<file path="src/rtl/ula_arbiter_pkg.sv">
// Shared constants and types for the ula arbiter slice.
// Latency: n/a (declarations only).
// Backpressure: n/a (declarations only).
package ula_arbiter_pkg;

  // Default widths for operands/result and operation code.
  localparam int BITS_DEF   = 8;
  localparam int ULA_OP_DEF = 4;

  // ula operation codes.
  localparam int OP_ADD   = 0;
  localparam int OP_AND   = 1;
  localparam int OP_OR    = 2;
  localparam int OP_XOR   = 3;
  localparam int OP_SUB   = 4;
  localparam int OP_NOT   = 5;
  localparam int OP_SHL   = 6;
  localparam int OP_SHR   = 7;
  localparam int OP_PASSA = 8;
  localparam int OP_PASSB = 9;

  // Requester ids: execute path and PC/address incrementer.
  localparam logic REQ_EXEC = 1'b0;
  localparam logic REQ_PC   = 1'b1;

  // Response buffer occupancy; the encoding doubles as rsp_valid_out.
  typedef enum logic {
    EMPTY = 1'b0,
    FULL  = 1'b1
  } rsp_state_t;

  // Round-robin pick: a lone valid requester wins, a tie goes to the one
  // that was not granted last.
  function automatic logic rr_pick(input logic v0, input logic v1, input logic last);
    return (v0 & v1) ? ~last : v1;
  endfunction

endpackage

</file>
<file path="src/rtl/ula_arbiter_ula.sv">
// Combinational ula: one result per op/a/b, no carry or overflow outputs.
// Latency: zero cycles (purely combinational).
// Backpressure: none; the result follows the inputs.
module ula
  import ula_arbiter_pkg::*;
#(
  parameter int ULA_OP = ULA_OP_DEF,
  parameter int BITS   = BITS_DEF
) (
  input  logic [ULA_OP-1:0] op_in,
  input  logic [BITS-1:0]   a_in,
  input  logic [BITS-1:0]   b_in,
  output logic [BITS-1:0]   result_out
);

  // Decode the op code; unknown codes produce zero.
  always_comb begin
    result_out = '0;
    case (op_in)
      ULA_OP'(OP_ADD):   result_out = a_in + b_in;
      ULA_OP'(OP_AND):   result_out = a_in & b_in;
      ULA_OP'(OP_OR):    result_out = a_in | b_in;
      ULA_OP'(OP_XOR):   result_out = a_in ^ b_in;
      ULA_OP'(OP_SUB):   result_out = a_in - b_in;
      ULA_OP'(OP_NOT):   result_out = ~a_in;
      ULA_OP'(OP_SHL):   result_out = a_in << 1;
      ULA_OP'(OP_SHR):   result_out = a_in >> 1;
      ULA_OP'(OP_PASSA): result_out = a_in;
      ULA_OP'(OP_PASSB): result_out = b_in;
      default:           result_out = '0;
    endcase
  end

endmodule

</file>
<file path="src/rtl/ula_arbiter.sv">
// Round-robin arbiter sharing one ula between the execute path and the PC incrementer.
// Latency: accept on a clock edge, result visible in the response buffer right after it.
// Backpressure: one-deep response buffer; readies drop while it is full and not drained.
module ula_arbiter
  import ula_arbiter_pkg::*;
#(
  parameter int BITS   = BITS_DEF,
  parameter int ULA_OP = ULA_OP_DEF
) (
  input  logic              clk_in,
  input  logic              rst_in,
  input  logic              req0_valid_in,
  input  logic [ULA_OP-1:0] req0_op_in,
  input  logic [BITS-1:0]   req0_a_in,
  input  logic [BITS-1:0]   req0_b_in,
  output logic              req0_ready_out,
  input  logic              req1_valid_in,
  input  logic [ULA_OP-1:0] req1_op_in,
  input  logic [BITS-1:0]   req1_a_in,
  input  logic [BITS-1:0]   req1_b_in,
  output logic              req1_ready_out,
  output logic              rsp_valid_out,
  output logic              rsp_id_out,
  output logic [BITS-1:0]   rsp_result_out,
  input  logic              rsp_ready_in
);

  rsp_state_t        state;
  rsp_state_t        state_next;
  logic              last_grant;
  logic              grant_any;
  logic              grant_id;
  logic              can_accept;
  logic              accept;
  logic [ULA_OP-1:0] ula_op;
  logic [BITS-1:0]   ula_a;
  logic [BITS-1:0]   ula_b;
  logic [BITS-1:0]   ula_result;

  // Grant selection and handshake: the buffer can take a new result when
  // empty or when its current result leaves on this same edge.
  always_comb begin
    grant_any      = req0_valid_in | req1_valid_in;
    grant_id       = rr_pick(req0_valid_in, req1_valid_in, last_grant);
    can_accept     = (state == EMPTY) | rsp_ready_in;
    accept         = can_accept & grant_any;
    req0_ready_out = accept & (grant_id == REQ_EXEC);
    req1_ready_out = accept & (grant_id == REQ_PC);
  end

  // Operand mux; with no grant, grant_id is 0 so requester 0 drives the ula.
  always_comb begin
    ula_op = req0_op_in;
    ula_a  = req0_a_in;
    ula_b  = req0_b_in;
    if (grant_id == REQ_PC) begin
      ula_op = req1_op_in;
      ula_a  = req1_a_in;
      ula_b  = req1_b_in;
    end
  end

  ula #(
    .ULA_OP(ULA_OP),
    .BITS  (BITS)
  ) u_ula (
    .op_in     (ula_op),
    .a_in      (ula_a),
    .b_in      (ula_b),
    .result_out(ula_result)
  );

  // Buffer occupancy register.
  always_ff @(posedge clk_in or posedge rst_in) begin
    if (rst_in) state <= EMPTY;
    else        state <= state_next;
  end

  // Occupancy next state: fill on accept, drain when consumed with nothing new.
  always_comb begin
    state_next = state;
    case (state)
      EMPTY:   if (accept) state_next = FULL;
      FULL:    if (!accept && rsp_ready_in) state_next = EMPTY;
      default: state_next = EMPTY;
    endcase
  end

  // Response payload and round-robin history; both move only on an accept,
  // so a requester that drops valid keeps its turn.
  always_ff @(posedge clk_in or posedge rst_in) begin
    if (rst_in) begin
      rsp_result_out <= '0;
      rsp_id_out     <= 1'b0;
      last_grant     <= 1'b1;
    end else if (accept) begin
      rsp_result_out <= ula_result;
      rsp_id_out     <= grant_id;
      last_grant     <= grant_id;
    end
  end

  assign rsp_valid_out = (state == FULL);

endmodule

</file>
<file path="config.mk">
export PLATFORM = asap7
export DESIGN_NAME = ula_arbiter
export DESIGN_NICKNAME = d
export VERILOG_FILES = /design/src/rtl/ula_arbiter_pkg.sv /design/src/rtl/ula_arbiter_ula.sv /design/src/rtl/ula_arbiter.sv
export SDC_FILE = /design/constraint.sdc
export NUM_CORES = 1
export LEC_CHECK = 0
export BUFFER_PORTS_ARGS = -buffer_cell BUFx2_ASAP7_75t_R
export CAP_MARGIN = 20
export CORE_MARGIN = 1
export CORE_UTILIZATION = 30
export CORNER = BC
export DETAILED_ROUTE_END_ITERATION = 16
export MAX_ROUTING_LAYER = M5
export SLEW_MARGIN = 20
export SYNTH_ARGS = -nofsm -noshare
export SYNTH_HDL_FRONTEND = slang
export SYNTH_SLANG_ARGS = --single-unit
</file>
<file path="constraint.sdc">
# times in ps, capacitances in fF
create_clock -name clk_in -period 400 [get_ports clk_in]
set_input_delay 40 -clock clk_in [delete_from_list [all_inputs] [get_ports clk_in]]
set_output_delay 40 -clock clk_in [all_outputs]
set_load 2 [all_outputs]
</file>
==> results of run 1 <==
[cell usage after synthesis (all sizes together) (3+ instances only)]
cell | number | share of area (%)
NOR2 | 12 | 3.0
BUF | 21 | 5.3
AOI21 | 18 | 6.0
OAI21 | 6 | 2.0
NAND2 | 13 | 3.3
AOI211 | 4 | 2.0
OR3 | 12 | 3.0
AND2 | 19 | 4.8
DFFASRHQN | 11 | 12
AND5 | 3 | 1.0
OR5 | 3 | 1.0
OR4 | 10 | 2.9
AND3 | 11 | 2.8
AO32 | 3 | 1.0
AO211 | 4 | 2.7
OA211 | 29 | 9.7
INV | 26 | 3.4
XNOR2 | 14 | 6.4
AO221 | 5 | 2.1
AO21 | 39 | 9.8
OA21 | 20 | 5.9
AND4 | 9 | 2.7
[metrics by stage]
stage	hold slack, ps	util [%]	area, µm²	power, mW
final	19.54	36.04	40.78	0.3240
after global placement	39.40	35.70	40.40	0.2856
after floorplan	38.04	-	35.33	0.2519
after detailed placement	39.60	35.70	40.40	0.2869
after global routing	19.00	36.04	40.78	0.3369
after CTS	18.67	36.04	40.78	0.3254
[final timing paths]
| path | from | endpoint | slack, ps | depth (start not counted) |
|---|---|---|---|---|
| min in group clk_in | req0_valid_in | rsp_valid_out | 25 | 2 |
| worst max register to register | last_grant | rsp_result_out[2] | 39 | 13 |
| worst min-delay path | rst_in | rsp_result_out[3] | 20 | 2 |
| worst min register to register | rsp_result_out[3] | rsp_result_out[3] | 39 | 1 |
| worst max-delay path | last_grant | rsp_result_out[2] | 39 | 13 |
| max in group asynchronous | rst_in | last_grant | 343 | 2 |
[sequential cells by signal, summed over array words and instances, names as in the netlist]
name / flops
rsp_id_out: 1
rsp_result_out: 8
last_grant: 1
rsp_valid_out: 1
[critical path, stage by stage, from the launching register on]
cell and delay (ps):
DFFASRHQNx1 51, BUFx3 26, OA21x2 20, BUFx3 21, AND2x2 18, AO21x1 28, AND2x2 22, XNOR2x2 22
FAx1 20, FAx1 43, AO32x1 27, OR3x1 20, OR3x1 20, OA21x2 16
[per-layer routing]
| metal | share of wire (%) | wire length, µm | track usage, % |
|---|---|---|---|
| M2 | 43 | 404 | 17.70 |
| M3 | 43 | 400 | 12.17 |
| M4 | 11 | 107 | 2.405 |
| M5 | 2.0 | 19 | 1.104 |
| M6 | 0 | 0 | - |
| M7 | 0 | 0 | - |
[placed cells by master, fill, tap and decap left out, types with 2 or more instances in the layout]
cell,instances
OA211x2,29
INVx2,3
TIEHIx1,11
OR5x1,3
OAI21x1,6
AND4x1,8
NAND2x1,13
BUFx2,57
AO221x1,5
BUFx3,5
OR4x1,10
AO32x1,3
DFFASRHQNx1,11
MAJx2,2
AOI211x1,4
AO22x1,2
NOR2x1,12
FAx1,2
AND2x2,19
AND3x1,11
OA21x2,20
AO211x2,4
AOI21x1,18
XNOR2x2,14
INVx1,23
OR3x1,12
AND5x1,3
AO21x1,38
BUFx4,3
XOR2x2,2
[cell families after synthesis]
group                    synth area share [%]
XOR/XNOR                                7.355
flip-flops                              11.95
adder cells (fa/ha/maj)                 1.922
buffers and inverters                   8.734
AO/OA/AOI/OAI                           44.34
other                                  0.1254
AND/OR/NAND/NOR                         25.57
[layout make-up]
class	count	area share, %
Multi-Input combinational cell	250	67.75
Timing Repair Buffer	62	11.44
Sequential cell	11	10.23
Tap cell	78	5.577
Inverter	26	2.896
Tie cell	11	1.180
Clock buffer	4	0.9296
[power by group through the flow]
stage / registers [mW] / clock network [mW] / logic [mW]
final: 0.0564 / 0.0377 / 0.230
after global routing: 0.0571 / 0.0400 / 0.240
after CTS: 0.0566 / 0.0390 / 0.230
after detailed placement: 0.0574 / 0 / 0.229
after global placement: 0.0572 / 0 / 0.228
after floorplan: 0.0570 / 0 / 0.195
==> flow_summary.ini, run 1 <==
[power]
pwr-share-comb_pct = 71.0
pwr-share-clk_pct = 11.6
p_seq_share_pct = 17.4
switching_power_mw = 0.1381
powerDensity_nw_per_um2 = 7945
ir_drop_mv = 3.143
swShare_pct = 42.62
leakagePower_nw = 24.21
p_int_mw = 0.1859

[clock_tree]
cts_hold_buf = 0
clkLatencyLatePin_ps = 37
cts-buffers-inserted = 3
clk_path_buf_depth = 2
cts_tree = built
post-cts-setup-buffer-count = 0
clkTransAtPathRegs_ps = 14
htree_levels = 1
cts_resized = 0
root_buffer = BUFx4
cts.sinks = 11

[timing]
worstMarginPinSlew_ps = 87.49
finalHoldViolCount = 0
rsz0062_at_grt = no
slew_headroom_pct = 72.66
setup_viol = 0
period_share_pct = 90.14
finalClockSkew_ps = 1.412
fin_tns_setup_ps = 0
max_freq_mhz = 2774
finalWorstSetupSlack_ps = 39.45
slew_violations = 0
fin_crit_ps = 360.5

[drt]
detail-route-antenna-nets = 0
drt-wirelength-per-cell_um = 2.109
drc = 0
via_per_inst = 7.269
firstDrtPassIters = 4
drt_wl_total_um = 932
drtIter0Drc = 71
vias = 3213

[die]
dieHeight_um = 12.78
num_io_pins = 57
dieArea_um2 = 163.4
num_rows = 39
core_um2 = 113.2
die_w_um = 12.78
initial_core_util_pct = 30.83

[finish]
multiInputGateArea_um2 = 27.63
area_growth_pct = 16.88
diodes = 0
ff_latch_area_um2 = 4.170
fin_nets = 412
fin_cells = 442
n_fill_cell = 578
drive_above_1_share_pct = 45.33

[place]
routabilityCongestion = 0.6455
place_inst = 438
dp_slack_ps = 36.03
hpwl_um = 740.3
io_buffers = 56

[grt]
grt_pass1_wl_um = 1448
grt_max_degree = 36
grt_pass1_vias = 2942
gr-total-overflow = 0
grt_util_all_layers_pct = 8.873

[yosys]
ys.flop_type = DFFASRHQNx1
ys_warn_count = 1
seq_area_frac_synth_pct = 11.95
postSynthAreaPerCell_um2 = 0.1129
async_flop_share_pct = 100.0
synth-seq-cells = 11
synth_cell_types = 41
synth_area_um2 = 34.89
netlist_instances = 309

[hold_path]
min_path_type = in -> async

[setup_path]
arrival_ps = 395
cp-end-kind = register
worstSetupPathType = reg -> reg
crit_fanout = 14
start_kind = register
worstPathRequired_ps = 435

[job]
cap_violations = 0

[status]
status = finished clean
Note: power is estimated with default switching activity, not from simulation.
==> run 2: changes to the inputs <==
--- a/config.mk
+++ b/config.mk
@@ -11,7 +11,9 @@
 export CORE_UTILIZATION = 30
 export CORNER = BC
 export DETAILED_ROUTE_END_ITERATION = 16
+export HOLD_SLACK_MARGIN = 6.0
 export MAX_ROUTING_LAYER = M5
+export RECOVER_POWER = 50
 export SLEW_MARGIN = 20
 export SYNTH_ARGS = -nofsm -noshare
 export SYNTH_HDL_FRONTEND = slang
==> constraint.sdc (replaced) <==
# times in ps, capacitances in fF
create_clock -name clk_in -period 290 [get_ports clk_in]
set_input_delay 29 -clock clk_in [delete_from_list [all_inputs] [get_ports clk_in]]
set_output_delay 29 -clock clk_in [all_outputs]
set_load 2 [all_outputs]
==> run 2 against run 1 <==
Effect of this change:
- the run now ends with negative setup slack unresolved
- combinational power is 65% higher
- clock-buffer cell count stayed put
- largest cell class unchanged
- sequential power is 38% higher
- highest routed layer unchanged
- first-iteration DRC count is 34% lower
- largest power group unchanged
- critical endpoint unchanged
- setup slack worse by 56 ps
==> flow_summary.ini, run 2 (same netlist as run 1, synthesis figures left out) <==
[timing]
max_freq_mhz = 3263
finalHoldViolCount = 0
fin_tns_setup_ps = -82.90
worstMarginPinSlew_ps = 79.82
slew_headroom_pct = 75.06
setup_viol = 6
finalClockSkew_ps = 2.881
period_share_pct = 105.7
rsz0062_at_grt = yes
slew_violations = 0
finalWorstSetupSlack_ps = -16.50
fin_crit_ps = 306.5

[drt]
vias = 3485
drt_wl_total_um = 1015
detail-route-antenna-nets = 0
firstDrtPassIters = 3
drtIter0Drc = 47
via_per_inst = 6.741
drc = 0
drt-wirelength-per-cell_um = 1.963

[die]
core_um2 = 113.2
num_io_pins = 57
dieHeight_um = 12.78
dieArea_um2 = 163.4
die_w_um = 12.78
num_rows = 39
initial_core_util_pct = 30.83

[clock_tree]
cts.sinks = 11
htree_levels = 1
clk_path_buf_depth = 2
clkLatencyLatePin_ps = 38
cts_hold_buf = 0
cts-buffers-inserted = 3
cts_tree = built
clkTransAtPathRegs_ps = 15
root_buffer = BUFx4

[setup_path]
max_stage_delay_ps = 50
arrival_ps = 342
ff2ff_path_depth = 12
critPathLaunch = last_grant
start_kind = register
endpoint = rsp_result_out[2]
rrSetupSlack_ps = -16
crit_path_cell_trace = INVx2 -> AO21x2 -> OR5x1 -> AND2x2 -> AND2x4 -> XNOR2x2 -> FAx1 -> FAx1 -> AO32x1 -> OR3x1 -> OR3x1 -> OA21x2
cp-end-kind = register
critPathSlowestCell = DFFASRHQNx1
timing.rr.end = rsp_result_out[2]
worstSetupPathType = reg -> reg
crit_fanout = 3
r2r_start = last_grant
worstPathRequired_ps = 326

[finish]
largest_register_ffs = 8
n_fill_cell = 652
drive_above_1_share_pct = 55.35
regMostFlops = rsp_result_out
final_common_cell = BUFx3
area_growth_pct = 36.98
diodes = 0
final_cell_area_um2 = 47.79
fin_nets = 487
final_cell_mix = 72 x BUFx3, 58 x BUFx2, 36 x AO21x1

[place]
hpwl_um = 851.7
routabilityCongestion = 0.6661
dp_slack_ps = -32.61
io_buffers = 56
place_area_um2 = 46.42

[power]
powerDensity_nw_per_um2 = 10670
leakagePower_nw = 30.50
ir_drop_mv = 3.563

[grt]
grt_pass1_vias = 3295
grt_max_degree = 26
grt_util_all_layers_pct = 9.650
grt_pass1_wl_um = 1585
gr-total-overflow = 0

[hold_path]
min_path_type = in -> async

[job]
cap_violations = 0

[status]
status = finished, violations left
violations = negative setup slack
## run 2: area by class of cell
cell class	instances	area [µm²]	share of cell area, %
repair buffers	137	11.53	24.13
tie cells	11	0.4811	1.007
multi-input cells	250	27.77	58.11
well taps	78	2.274	4.759
flip-flops and latches	11	4.170	8.725
clock buffers	4	0.3791	0.7932
inverters	26	1.181	2.471
## run 2: how the worst min path moves through the flow
stage | to | slack, ps | cells past startpoint
final | rsp_result_out[3] | 7 | 2
after global routing | rsp_result_out[2] | 8 | 2
after CTS | rsp_result_out[3] | 7 | 2
after detailed placement | rsp_result_out[3] | 40 | 1
after global placement | rsp_result_out[3] | 39 | 1
after floorplan | rsp_id_out | 29 | 1
## run 2: per-layer routing
metal / wire [µm] / global-route usage, % / share of wire (%) / vias to the layer above
M3: 483 / 15.24 / 48 / 192
M2: 434 / 17.80 / 43 / 1866
M5: 16 / 1.104 / 1.6 / 0
M1: - / - / - / 1405
M6: 0 / - / 0 / 0
M7: 0 / - / 0 / -
M4: 80 / 1.676 / 7.9 / 22
## run 2: repair_timing
| action | 4_1_cts | 5_1_grt |
|---|---|---|
| setup buffers | 4 | 4 |
| gates cloned | 0 | 1 |
| resized for setup | 6 | 2 |
| pin swaps | 7 | 1 |
| endpoints found under the setup margin | 7 | 6 |
## run 2: critical path: cells and delay by family, from the launching register on
kind | cells | cell delay [ps]
simple gates | 5 | 100
compound gates | 3 | 63
fa+ha+maj | 2 | 62
flops | 1 | 50
xor+xnor | 1 | 21
buf+inv | 1 | 8
## run 2: per-stage QoR
step                      total power [mW]  util (%)  hold slack, ps  cells
after floorplan                     0.3486         -           29.03    319
final                               0.5101     42.24           6.639    517
after global routing                0.5291     42.24           7.523    517
after global placement              0.4453     41.03           39.35    504
after detailed placement            0.4480     41.03           39.79    504
after CTS                           0.5066     41.82           7.299    512
## run 2: report_power, final
group | total [mW] | internal [mW] | switching (mW) | leakage [nW]
combinational | 0.379 | 0.207 | 0.172 | 28.9
clock | 0.0534 | 0.0292 | 0.0243 | 0.272
sequential | 0.0777 | 0.0679 | 0.00977 | 1.30
